File: src/rtl/alu_4bit_pkg.sv
// Shared constants for the 4-bit add/subtract ALU.
package alu_4bit_pkg;

  localparam logic OP_ADD = 1'b0;
  localparam logic OP_SUB = 1'b1;
  localparam int   ALU_W  = 4;

endpackage : alu_4bit_pkg

File: src/rtl/alu_4bit_if.sv
// Operand/result bundle for alu_4bit: the driver is the master, the ALU is the slave.
interface alu_4bit_if;
  import alu_4bit_pkg::*;

  logic [ALU_W-1:0] a;
  logic [ALU_W-1:0] b;
  logic             operator;
  logic [ALU_W-1:0] s;
  logic             overflow;

  modport master (
    output a,
    output b,
    output operator,
    input  s,
    input  overflow
  );

  modport slave (
    input  a,
    input  b,
    input  operator,
    output s,
    output overflow
  );

endinterface : alu_4bit_if

File: src/rtl/alu_4bit_full_adder.sv
// One-bit full adder; the ALU chains these into a ripple-carry adder.
module full_adder (
  input  logic x,
  input  logic y,
  input  logic cin,
  output logic sum,
  output logic cout
);

  assign sum  = x ^ y ^ cin;
  assign cout = (x & y) | (cin & (x ^ y));

endmodule : full_adder

File: src/rtl/alu_4bit.sv
// Registered 4-bit add/subtract ALU with signed overflow flag, one-cycle latency.
module alu_4bit
  import alu_4bit_pkg::*;
#(
  parameter int WIDTH = ALU_W
) (
  input  logic       clk,
  input  logic       rst_n,
  alu_4bit_if.slave  bus
);

  logic [WIDTH-1:0] b_x;
  logic [WIDTH:0]   carry;
  logic [WIDTH-1:0] sum;
  logic             ov_d;
  logic [WIDTH-1:0] s_q;
  logic             ov_q;

  // Subtraction is a + ~b + 1: operator both inverts b and supplies the +1 as carry-in.
  assign b_x      = bus.b ^ {WIDTH{bus.operator == OP_SUB}};
  assign carry[0] = (bus.operator == OP_SUB);

  for (genvar gi = 0; gi < WIDTH; gi++) begin : g_chain
    full_adder u_fa (
      .x    (bus.a[gi]),
      .y    (b_x[gi]),
      .cin  (carry[gi]),
      .sum  (sum[gi]),
      .cout (carry[gi+1])
    );
  end

  assign ov_d = carry[WIDTH] ^ carry[WIDTH-1];

  always_ff @(posedge clk or negedge rst_n) begin
    if (!rst_n) begin
      s_q  <= '0;
      ov_q <= 1'b0;
    end else begin
      s_q  <= sum;
      ov_q <= ov_d;
    end
  end

  assign bus.s        = s_q;
  assign bus.overflow = ov_q;

endmodule : alu_4bit

File: src/flat_wrapper.sv
// flat-port wrapper written by rule: the top's interface ports become plain ports
module alu_4bit_flat import alu_4bit_pkg::*;
#(
  parameter int WIDTH = ALU_W
)
  (clk, rst_n, bus_a, bus_b, bus_operator, bus_s, bus_overflow);
  alu_4bit_if bus_i ();
  input  logic clk;
  input  logic rst_n;
  input wire logic [$bits(bus_i.a)-1:0] bus_a;
  input wire logic [$bits(bus_i.b)-1:0] bus_b;
  input wire logic [$bits(bus_i.operator)-1:0] bus_operator;
  output wire logic [$bits(bus_i.s)-1:0] bus_s;
  output wire logic [$bits(bus_i.overflow)-1:0] bus_overflow;
  assign bus_i.a = bus_a;
  assign bus_i.b = bus_b;
  assign bus_i.operator = bus_operator;
  assign bus_s = bus_i.s;
  assign bus_overflow = bus_i.overflow;
  alu_4bit #(.WIDTH(WIDTH)) u_core (.clk(clk), .rst_n(rst_n), .bus(bus_i));
endmodule
File: config.mk
export PLATFORM = asap7
export DESIGN_NAME = alu_4bit_flat
export DESIGN_NICKNAME = d
export VERILOG_FILES = /design/src/rtl/alu_4bit_pkg.sv /design/src/rtl/alu_4bit_if.sv /design/src/rtl/alu_4bit_full_adder.sv /design/src/rtl/alu_4bit.sv /design/src/flat_wrapper.sv
export SDC_FILE = /design/constraint.sdc
export NUM_CORES = 1
export LEC_CHECK = 0
export BUFFER_PORTS_ARGS = -buffer_cell BUFx2_ASAP7_75t_R
export CAP_MARGIN = 20
export CORE_AREA = 1 1 5.1 5.3
export CORNER = BC
export DETAILED_ROUTE_END_ITERATION = 6
export DIE_AREA = 0 0 6.1 6.3
export GPL_TIMING_DRIVEN = 0
export HOLD_SLACK_MARGIN = 3.0
export MAX_ROUTING_LAYER = M5
export PLACE_DENSITY = 0.52
export SYNTH_ARGS = -nofsm -noshare
export SYNTH_HDL_FRONTEND = slang
export SYNTH_SLANG_ARGS = --single-unit
File: constraint.sdc
# times in ps, capacitances in fF
create_clock -name clk -period 200 [get_ports clk]
set_clock_uncertainty 20 [all_clocks]
set_input_delay 40 -clock clk [delete_from_list [all_inputs] [get_ports clk]]
set_output_delay 40 -clock clk [all_outputs]
set_load 5 [all_outputs]
# After elaboration in Yosys (flattened, before gate mapping)
# Cells that the tools add are included.
dict set report word_totals {
  out_inout_bits 5
  ff_bits 5
  in_bits 11
  word_cells 24
}
dict set report classes {
  n_bitwise 22
}
# operator count
set ops {}
lappend ops {{1-bit bitwise XOR} 9}
lappend ops {{1-bit AND} 8}
lappend ops {{1-bit bitwise OR} 4}
lappend ops {{4-bit bitwise XOR} 1}

# Logic depth before layout (Yosys ltp)
# Gate-level depths: netlist of the first run.
dict set report logic_depth {
  depth_word 11
  mapped_depth 8
}

# Modules after synthesis
# Synthesis of the first run repeated with hierarchy kept, for this count alone.
dict set report hier_totals {
  hier_cells 28
  area_unflattened_um2 4.359
}
# module area_each_um2 cells_per_inst n_inst
set modules_own_cells {}
lappend modules_own_cells {alu_4bit 2.960 16 1}
lappend modules_own_cells {full_adder 0.350 3 4}

# Worst setup path after synthesis of the first run
# No wires, ideal clock.
dict set report synth_timing {
  kind {input port to flip-flop}
  from {in bus_b[1]}
  to {reg u_core.s_q[3] (netlist: u_core.bus.s[3])}
  arrival_ps 162.5
  slack_ps 2.8
  stages 6
  cell_sequence {XNOR2x2 FAx1 INVx1 FAx1 XNOR2x2 XNOR2x2}
}
dict set report synth_between {
  elab_chain_cells 7
}
# element line
set synth_rtl {}
lappend synth_rtl {{start, declared} flat_wrapper.sv:11} ;# input wire logic [$bits(bus_i.b)-1:0] bus_b;
lappend synth_rtl {{4-bit bitwise XOR (*)} alu_4bit.sv:20} ;# assign b_x = bus.b ^ {WIDTH{bus.operator == OP_SUB}};
lappend synth_rtl {{1-bit bitwise XOR} alu_4bit_full_adder.sv:11} ;# assign cout = (x & y) | (cin & (x ^ y));
lappend synth_rtl {{1-bit AND} alu_4bit_full_adder.sv:11}
lappend synth_rtl {{1-bit bitwise OR (*)} alu_4bit_full_adder.sv:11}
lappend synth_rtl {{1-bit AND (*)} alu_4bit_full_adder.sv:11}
lappend synth_rtl {{1-bit bitwise OR (*)} alu_4bit_full_adder.sv:11}
lappend synth_rtl {{1-bit bitwise XOR (*)} alu_4bit_full_adder.sv:10} ;# assign sum = x ^ y ^ cin;
lappend synth_rtl {{via u_core.g_chain[3].u_fa.sum} alu_4bit_full_adder.sv:6} ;# output logic sum,
lappend synth_rtl {{end signal, assigned} alu_4bit.sv:40} ;# s_q <= sum;
lappend synth_rtl {{end, declared} alu_4bit.sv:16} ;# logic [WIDTH-1:0] s_q;
# Mark *: on every way through the listed nets, which the timed path passes. The rest lies on a longest branch.

# Worst setup path in the final report of the first run
dict set report layout_timing {
  from {in bus_operator}
  to {reg u_core.s_q[3] (netlist: u_core.bus.s[3])}
}
dict set report layout_between {
  elab_chain_cells 9
}
# element line
set layout_rtl {}
lappend layout_rtl {{start, declared} flat_wrapper.sv:12} ;# input wire logic [$bits(bus_i.operator)-1:0] bus_operator;
lappend layout_rtl {{4-bit bitwise XOR} alu_4bit.sv:20}
lappend layout_rtl {{1-bit bitwise XOR} alu_4bit_full_adder.sv:11}
lappend layout_rtl {{1-bit AND} alu_4bit_full_adder.sv:11}
lappend layout_rtl {{1-bit bitwise OR} alu_4bit_full_adder.sv:11}
lappend layout_rtl {{1-bit AND} alu_4bit_full_adder.sv:11}
lappend layout_rtl {{1-bit bitwise OR} alu_4bit_full_adder.sv:11}
lappend layout_rtl {{1-bit AND} alu_4bit_full_adder.sv:11}
lappend layout_rtl {{1-bit bitwise OR} alu_4bit_full_adder.sv:11}
lappend layout_rtl {{1-bit bitwise XOR (*)} alu_4bit_full_adder.sv:10}
lappend layout_rtl {{via u_core.g_chain[3].u_fa.sum} alu_4bit_full_adder.sv:6}
# Marked as above.

==> results of run 1 <==
==> stage by stage <==
step | instance area (um^2) | power, W
finish | 6.85 | 0.000142
global route | 6.85 | 0.000147
CTS | 6.85 | 0.000143
detailed placement | 6.42 | 0.000101
global placement | 6.42 | 0.000101
floorplan | 4.45 | 0.0000850
==> metal layers <==
| layer | global-route usage [%] | up-vias |
|---|---|---|
| M2 | 3.32 | 128 |
| M7 | - | - |
| M3 | 4.15 | 19 |
| M4 | 1.38 | 9 |
| M1 | - | 119 |
| M6 | - | 0 |
| M5 | 3.48 | 0 |
==> flip-flops by register name, indices dropped and copies added (netlist names) <==
| name | flops |
|---|---|
| u_core.bus.overflow | 1 |
| u_core.bus.s | 4 |
==> cell usage after synthesis <==
library cell and n:
XNOR2x2 4, DFFASRHQNx1 5, INVx1 10, FAx1 2, OR3x1 1, XOR2x2 2
NAND3x1 1, TIEHIx1 1, OA21x2 1, NAND2x1 2
==> area by class of cell <==
| cell class | instances | area share, % |
|---|---|---|
| Sequential cell | 5 | 27.7 |
| Clock buffer | 4 | 4.26 |
| Tap cell | 30 | 12.8 |
| Tie cell | 5 | 3.19 |
| Inverter | 10 | 6.38 |
| Multi-Input combinational cell | 13 | 27.7 |
| Timing Repair Buffer | 17 | 18.1 |
==> final timing paths <==
path | to | slack (ps) | cells after the start
setup / recovery | u_core.bus.s[3]$_DFF_PN0_ | 8 | 7
hold / removal | u_core.bus.overflow$_DFF_PN0_ | 11 | 3
max in group asynchronous | u_core.bus.overflow$_DFF_PN0_ | 137 | 3
min in group asynchronous | u_core.bus.s[0]$_DFF_PN0_ | 12 | 3
==> worst max-delay path, cell delays in order <==
cell and delay, ps:
BUFx2 15, XNOR2x2 29, FAx1 17, INVx1 12, FAx1 22, XNOR2x2 29, XNOR2x2 20
==> cells by family (layout without fill, tap and decap cells) <==
kind of cell,Yosys count,count (layout),synth area share [%]
buf+inv,10,31,10.2
xor+xnor,6,6,22.5
flops,5,5,44.4
simple gates,4,4,9.90
fa+ha+maj,2,2,9.56
other cells,1,5,1.02
compound gates,1,1,2.39
==> power breakdown <==
part | switching, W | total [W] | leakage, nW | internal (W)
clock | 0.0000145 | 0.0000407 | 0.174 | 0.0000262
combinational | 0.0000302 | 0.0000560 | 2.50 | 0.0000258
sequential | 0.00000207 | 0.0000452 | 0.586 | 0.0000432
==> results.md, run 1 <==
* Mapped cell area at 4.27 um^2
* Largest net degree at the start of global routing at 6
* Worst-margin pin slew at 35.9 ps
* DR iter-0 viols at 12
* Status: completed
* Most frequent cells in the layout: 21 x BUFx2, 10 x INVx1, 5 x DFFASRHQNx1, 5 x TIEHIx1, 4 x XNOR2x2
* Setup ws final at 7.60 ps
* Max Buffers Root-to-Sink at 2
* Final Wtd Congestion at 0.488
* Vias in the first global route at 299
* Nets@finish at 68
* First-pass GRT wire length at 112 um
* Finished Core Util at 41.8%
* Crit path kind: in2reg
* Via/cell ratio at 3.27
* Register Area at 1.90 um^2
* Final setup fails at 0
* F_max at 5200 MHz
* Total of max-cap violations at 0
* Initial cell density of the core at 26.0%
* Reg clk slew, reported paths at 8 ps
* Final Hold Vio Count at 0
* PortBufs at 15
* DIE AREA at 38.4 um^2
* CP Launch Type: primary input
* Syn Inst Count at 29
* Max H-tree Level at 1
* CP Max Fanout at 4
* Footprint of the multi-input gates at 1.90 um^2
* WHS at 11.1 ps
* # fillers at 93
* TritonCTS clock tree: built
* Yosys top cell area share at 44.4%
* Cell Pwr Density at 20700 nW/um^2
* Layout area overhead at 60.4%
* DP Worst Slack at -18.9 ps
* Hold Buf Count CTS at 2
* Drt wl/cell at 0.679 um
* Commonest non-fill, non-tap cell in the layout: BUFx2
* Die width at 6.10 um
* Post-CTS setup buffer count at 0
* Min-delay src: bus_a[3]
* Clock buffer count from CTS at 3
* Critical Path End Type: flop
* LEAKAGE at 3.26 nW
* Wl on M2 at 16 um
* Final Max Tran Viols at 0
* DRC at 0
* Placed cells at 78
* DR top layer: M5
* Detailed placer's ending HPWL at 52.2 um
* Router iterations before antenna repair at 2
* Hold Path Class: in2reg
* Clock sinks at 5
* Crit share post-route at 96.2%
* Syn Area/Cell at 0.147 um^2
* Die Ht at 6.30 um
* Ports at 16
* Min cycle time layout at 192 ps
* Seq/Total Area, Yosys at 44.4%
* Yosys warning count at 1
* M4 wire len at 9 um
* Non-filler cells, final at 84
* Crit path arrival time at 184 ps
* GRT overflow at 0
* DR WL M3 at 23 um
* Synth top area cells: DFFASRHQNx1 44%, XNOR2x2 15%, INVx1 10%
* Fraction of layout cells with a size suffix above 1 at 51.9%
* # resized after CTS at 0
* Post-Route WL at 57 um
* Core area at 16.4 um^2
* Setup TNS at 0 ps
* N_diodes at 0
* Area leader, netlist: DFFASRHQNx1
* CP startpoint: bus_operator
* Root buf cell: BUFx2
* #FFs+latches synth at 5
* CP required at 192 ps
* Rel. slew slack at 88.8%
* Peak VDD IR at 3.67 mV
* DRT antenna net count at 0
* Distinct cells, synth at 10
* Routed vias at 275
* Cell Rows at 15
* Overall Global Routing Usage at 3.19%
* RSZ-0062 raised after global routing: no
No activity file was read; power rests on OpenSTA's default activity.
==> run 2: changes to the inputs <==
--- a/config.mk
+++ b/config.mk
@@ -5,8 +5,11 @@
 export SDC_FILE = /design/constraint.sdc
 export NUM_CORES = 1
 export LEC_CHECK = 0
+export ABC_CLOCK_PERIOD_IN_PS = 200
 export BUFFER_PORTS_ARGS = -buffer_cell BUFx2_ASAP7_75t_R
 export CAP_MARGIN = 20
+export CELL_PAD_IN_SITES_DETAIL_PLACEMENT = 0
+export CELL_PAD_IN_SITES_GLOBAL_PLACEMENT = 1
 export CORE_AREA = 1 1 5.1 5.3
 export CORNER = BC
 export DETAILED_ROUTE_END_ITERATION = 6
@@ -14,7 +17,7 @@
 export GPL_TIMING_DRIVEN = 0
 export HOLD_SLACK_MARGIN = 3.0
 export MAX_ROUTING_LAYER = M5
-export PLACE_DENSITY = 0.52
+export PLACE_DENSITY = 0.59
 export SYNTH_ARGS = -nofsm -noshare
 export SYNTH_HDL_FRONTEND = slang
 export SYNTH_SLANG_ARGS = --single-unit
==> results.md, run 2 (synthesis gave the netlist of run 1 again) <==
* Total of max-cap violations at 0 (unchanged)
* Min-delay src: bus_a[3]
* Wl on M2 at 16 um (unchanged)
* Global-route M3 utilization at 3.58% (-0.57 points)
* M4 wire len at 9 um (unchanged)
* Worst hold endpoint: u_core.bus.overflow$_DFF_PN0_
* CP required at 191 ps (about the same)
* GRT overflow at 0 (unchanged)
* Design Area, Final at 6.85 um^2 (unchanged)
* Rel. slew slack at 88.8% (about the same)
* Final Wtd Congestion at 0.492 (+0.63%)
* DRT antenna net count at 0 (unchanged)
* Hold depth at 3 (unchanged)
* Nets@finish at 68 (unchanged)
* Fraction of layout cells with a size suffix above 1 at 51.9% (unchanged)
* Overall power at 0.000142 W (-0.19%)
* Max Buffers Root-to-Sink at 2 (unchanged)
* Final Max Tran Viols at 0 (unchanged)
* F_max at 5200 MHz (about the same)
* Ports at 16 (unchanged)
* Max H-tree Level at 1 (unchanged)
* Root buf cell: BUFx2
* Cell Rows at 15 (unchanged)
* Commonest non-fill, non-tap cell in the layout: BUFx2
* RSZ-0062 raised after global routing: no
* Router iterations before antenna repair at 2 (unchanged)
* M2 Resource Use GR at 3.52% (+0.20 points)
* TritonCTS clock tree: built
* First-pass GRT wire length at 102 um (-8.9%)
* Global routing M4 resource utilization at 0.803% (-0.57 points)
* Via/cell ratio at 3.05 (-6.9%)
* DR WL M3 at 21 um (-8.7%)
* Hold Path Class: in2reg
* Cell Pwr Density at 20700 nW/um^2 (-0.19%)
* Largest net degree at the start of global routing at 6 (unchanged)
* Detailed placer's ending HPWL at 51.9 um (-0.57%)
* Status: completed
* Min cycle time layout at 192 ps (-0.130 ps)
* Clock buffer count from CTS at 3 (unchanged)
* Clock sinks at 5 (unchanged)
* Core area at 16.4 um^2 (unchanged)
* Most frequent cells in the layout: 21 x BUFx2, 10 x INVx1, 5 x DFFASRHQNx1, 5 x TIEHIx1, 4 x XNOR2x2
* Final Hold Vio Count at 0 (unchanged)
* Post-CTS setup buffer count at 0 (unchanged)
* Max reg flops at 4 (unchanged)
* Critical Path End Type: flop
* Post-Route WL at 53 um (-7.0%)
* Reg clk slew, reported paths at 8 ps (about the same)
* LEAKAGE at 3.26 nW (unchanged)
* Final setup fails at 0 (unchanged)
* PortBufs at 15 (unchanged)
* DIE AREA at 38.4 um^2 (unchanged)
* CP Launch Type: primary input
* CP Max Fanout at 4 (unchanged)
* Drt wl/cell at 0.631 um (-7.0%)
* Worst-margin pin slew at 35.8 ps (-0.0564 ps)
* CP max stage delay at 29 ps (about the same)
* Die width at 6.10 um (unchanged)
* Peak VDD IR at 3.68 mV (+0.27%)
* Layout area overhead at 60.4% (unchanged)
* Die Ht at 6.30 um (unchanged)
* DR iter-0 viols at 4 (-8)
* Routed vias at 256 (-6.9%)
* Area of placed instances at 6.42 um^2 (unchanged)
* Max stage delay cell, worst path: XNOR2x2
* Overall Global Routing Usage at 2.76% (-0.43 points)
* Cells traversed along the worst timing path: BUFx2 -> XNOR2x2 -> FAx1 -> INVx1 -> FAx1 -> XNOR2x2 -> XNOR2x2
* GRT busiest layer: M3
* Crit path arrival time at 184 ps (about the same)
* Crit path kind: in2reg
* Crit share post-route at 96.1% (about the same)
* DRC at 0 (unchanged)
* N_diodes at 0 (unchanged)
* Most numerous cell on the critical path: XNOR2x2
* Vias in the first global route at 317 (+6.0%)
* Initial cell density of the core at 26.0% (unchanged)
## run 2: report_power, final
group	switching (W)	leakage (nW)	internal [W]
registers	0.00000206	0.586	0.0000432
logic	0.0000303	2.50	0.0000258
clock network	0.0000141	0.174	0.0000261
## run 2: layout make-up
class | count | area [um^2]
Fill cell | 106 | 9.55
Sequential cell | 5 | 1.90
Multi-Input combinational cell | 13 | 1.90
Timing Repair Buffer | 17 | 1.24
Tap cell | 30 | 0.875
Inverter | 10 | 0.437
Clock buffer | 4 | 0.292
Tie cell | 5 | 0.219
## run 2: repair_timing
item                       in CTS  in global routing
resized for setup               0                  0
setup endpoints to repair       0                  0
hold buffers                    2                  0
hold endpoints to repair        5                  0
## run 2: worst max path at each step
stage                      start                         to  slack [ps]
floorplan               bus_b[1]  u_core.bus.s[3]$_DFF_PN0_           3
global placement    bus_operator  u_core.bus.s[3]$_DFF_PN0_         -19
detailed placement  bus_operator  u_core.bus.s[3]$_DFF_PN0_         -19
CTS                 bus_operator  u_core.bus.s[3]$_DFF_PN0_           7
global route        bus_operator  u_core.bus.s[3]$_DFF_PN0_           2
finish              bus_operator  u_core.bus.s[3]$_DFF_PN0_           8
## run 2: layer usage
layer	share of wire (%)	vias to the layer above
M7	0	-
M5	9.4	0
M2	30	116
M6	0	0
M3	40	16
M4	17	5
M1	-	119
## run 2: through the flow
| step | instances | util [%] | TNS [ps] | hold slack, ps | setup slack (ps) |
|---|---|---|---|---|---|
| global placement | 78 | 39.1 | -36.4 | 20.3 | -19.3 |
| finish | 84 | 41.8 | 0 | 11.4 | 7.73 |
| detailed placement | 78 | 39.1 | -36.6 | 20.2 | -19.3 |
| CTS | 84 | 41.8 | 0 | 11.3 | 6.95 |
| global route | 84 | 41.8 | 0 | 12.3 | 1.52 |
| floorplan | 33 | - | 0 | 3.10 | 2.81 |
## run 2: worst max-delay path, delay by kind of cell
| family | cells | cell delay [ps] |
|---|---|---|
| buffers and inverters | 2 | 27 |
| XOR/XNOR | 3 | 77 |
| adder cells (fa/ha/maj) | 2 | 39 |
==> run 3: changes to the inputs <==
--- a/config.mk
+++ b/config.mk
@@ -8,16 +8,16 @@
 export ABC_CLOCK_PERIOD_IN_PS = 200
 export BUFFER_PORTS_ARGS = -buffer_cell BUFx2_ASAP7_75t_R
 export CAP_MARGIN = 20
-export CELL_PAD_IN_SITES_DETAIL_PLACEMENT = 0
-export CELL_PAD_IN_SITES_GLOBAL_PLACEMENT = 1
-export CORE_AREA = 1 1 5.1 5.3
+export CELL_PAD_IN_SITES_DETAIL_PLACEMENT = 1
+export CELL_PAD_IN_SITES_GLOBAL_PLACEMENT = 2
+export CORE_MARGIN = 1
+export CORE_UTILIZATION = 26
 export CORNER = BC
 export DETAILED_ROUTE_END_ITERATION = 6
-export DIE_AREA = 0 0 6.1 6.3
 export GPL_TIMING_DRIVEN = 0
 export HOLD_SLACK_MARGIN = 3.0
 export MAX_ROUTING_LAYER = M5
-export PLACE_DENSITY = 0.59
+export PLACE_DENSITY = 0.71
 export SYNTH_ARGS = -nofsm -noshare
 export SYNTH_HDL_FRONTEND = slang
 export SYNTH_SLANG_ARGS = --single-unit
==> results.md, run 3 (synthesis gave the netlist of run 1 again) <==
* Cells traversed along the worst timing path: BUFx2 -> XNOR2x2 -> FAx1 -> INVx1 -> FAx1 -> XNOR2x2 -> XNOR2x2
* Cell Pwr Density at 21100 nW/um^2 (+2.3%)
* Int Power at 0.0000951 W (about the same)
* Via/cell ratio at 3.55 (+16%)
* Max reg flops at 4 (unchanged)
* Die Ht at 6.05 um (-3.9%)
* Min cycle time layout at 194 ps (+1.91 ps)
* CP required at 192 ps (about the same)
* Peak VDD IR at 2.97 mV (-19%)
* TritonCTS clock tree: built
* Switch share at 33.8% (+0.97 points)
* Crit path kind: in2reg
* Critical Path End Type: flop
* Drt wl/cell at 0.902 um (+43%)
* F_max at 5150 MHz (-0.98%)
* Routed vias at 291 (+14%)
* Max stage delay cell, worst path: XNOR2x2
* PortBufs at 15 (unchanged)
* Largest net degree at the start of global routing at 6 (unchanged)
* Vias in the first global route at 337 (+6.3%)
* Max Buffers Root-to-Sink at 2 (unchanged)
* Overall power at 0.000144 W (+1.5%)
* Clock sinks at 5 (unchanged)
* First-pass GRT wire length at 121 um (+19%)
* Final setup fails at 0 (unchanged)
* Bufs and invs on worst path at 2 (unchanged)
* Top delay family on crit path: XOR/XNOR gates
* Final Max Tran Viols at 0 (unchanged)
* Ports at 16 (unchanged)
* Root buf cell: BUFx2
* Initial cell density of the core at 28.3% (+2.2 points)
* CP Launch Type: primary input
* Detailed placer's ending HPWL at 71.1 um (+37%)
* Die width at 6.05 um (-0.77%)
* Layout area overhead at 59.0%
* N_diodes at 0 (unchanged)
* Rel. slew slack at 88.8% (about the same)
* Status: completed
* Clock buffer count from CTS at 3 (unchanged)
* Worst-margin pin slew at 35.7 ps (-0.151 ps)
* Post-CTS setup buffer count at 0 (unchanged)
* Final Wtd Congestion at 0.483 (-1.8%)
* Reg clk slew, reported paths at 9 ps (about the same)
* GRT overflow at 0 (unchanged)
* Crit path arrival time at 186 ps (+3 ps)
* Overall Global Routing Usage at 3.82% (+1.1 points)
* Fraction of layout cells with a size suffix above 1 at 51.9% (unchanged)
* Router iterations before antenna repair at 3 (+1)
* Net Sw Power at 0.0000485 W (+4.4%)
* Total of max-cap violations at 0 (unchanged)
* Core area at 15.1 um^2 (-7.9%)
* RSZ-0062 raised after global routing: no
* Reg power frac at 31.6% (-0.4 points)
* Most numerous cell on the critical path: XNOR2x2
* Max H-tree Level at 1 (unchanged)
* CP Max Fanout at 4 (unchanged)
* Comb pwr share at 39.5% (about the same)
* Clk pwr share at 28.9% (+0.5 points)
* Cell Rows at 14 (-1)
* Crit share post-route at 97.1% (+0.95 points)
* DIE AREA at 36.6 um^2 (-4.7%)
* DRC at 0 (unchanged)
* DR iter-0 viols at 3 (-1)
* Final Hold Vio Count at 0 (unchanged)
* Setup TNS at 0 ps (unchanged)
* Commonest non-fill, non-tap cell in the layout: BUFx2
* Nets@finish at 68 (unchanged)
* CP max stage delay at 29 ps (about the same)
* LEAKAGE at 3.26 nW (unchanged)
* Post-Route WL at 74 um (+40%)
* Most frequent cells in the layout: 21 x BUFx2, 10 x INVx1, 5 x DFFASRHQNx1, 5 x TIEHIx1, 4 x XNOR2x2
* Hold Path Class: in2async
* DRT antenna net count at 0 (unchanged)
## run 3: cell counts in the layout (fill, tap and decap cells not counted)
No cell type changed its count.
## run 3: repair_timing
action,CTS,global route
hold buffers,2,0
resized for setup,0,0
endpoints found under the hold margin,5,0
endpoints found under the setup margin,0,0
## run 3: metal layers
| layer | wire, um | global-route usage [%] |
|---|---|---|
| M2 | 20 | 3.92 |
| M3 | 35 | 5.58 |
| M4 | 6 | 0.597 |
| M5 | 12 | 4.66 |
| M6 | 0 | - |
| M7 | 0 | - |
## run 3: final timing paths
| path | startpoint | endpoint | slack (ps) | cells after the start |
|---|---|---|---|---|
| setup / recovery | bus_operator | u_core.bus.s[3]$_DFF_PN0_ | 6 | 7 |
| hold / removal | rst_n | u_core.bus.s[0]$_DFF_PN0_ | 11 | 3 |
| max in group asynchronous | rst_n | u_core.bus.overflow$_DFF_PN0_ | 138 | 3 |
| min in group clk | bus_a[3] | u_core.bus.overflow$_DFF_PN0_ | 11 | 3 |
## run 3: metrics by stage
| stage | hold WS [ps] | util, % | worst slack (ps) | cell area [um^2] | std cells |
|---|---|---|---|---|---|
| after floorplan | 3.10 | - | 2.81 | 4.45 | 33 |
| after global placement | 20.0 | 42.1 | -19.4 | 6.36 | 76 |
| after detailed placement | 20.6 | 42.1 | -21.6 | 6.36 | 76 |
| after CTS | 10.7 | 45.0 | 5.20 | 6.79 | 82 |
| after global routing | 10.2 | 45.0 | 1.65 | 6.79 | 82 |
| final | 10.8 | 45.0 | 5.83 | 6.79 | 82 |
## run 3: final cells by class
class / count / area [um^2]
fill: 109 / 8.31
sequential: 5 / 1.90
multi-input combinational: 13 / 1.90
timing repair buffer: 17 / 1.24
tap: 28 / 0.816
inverter: 10 / 0.437
clock buffer: 4 / 0.292
tie: 5 / 0.219
## run 3: power by group through the flow
stage | Combinational (W) | Clock, W | Sequential (W)
2_1_floorplan | 0.0000392 | 0 | 0.0000457
3_3_place_gp | 0.0000555 | 0 | 0.0000458
3_5_place_dp | 0.0000567 | 0 | 0.0000461
4_1_cts | 0.0000575 | 0.0000420 | 0.0000455
5_1_grt | 0.0000593 | 0.0000438 | 0.0000458
6_report | 0.0000568 | 0.0000414 | 0.0000454
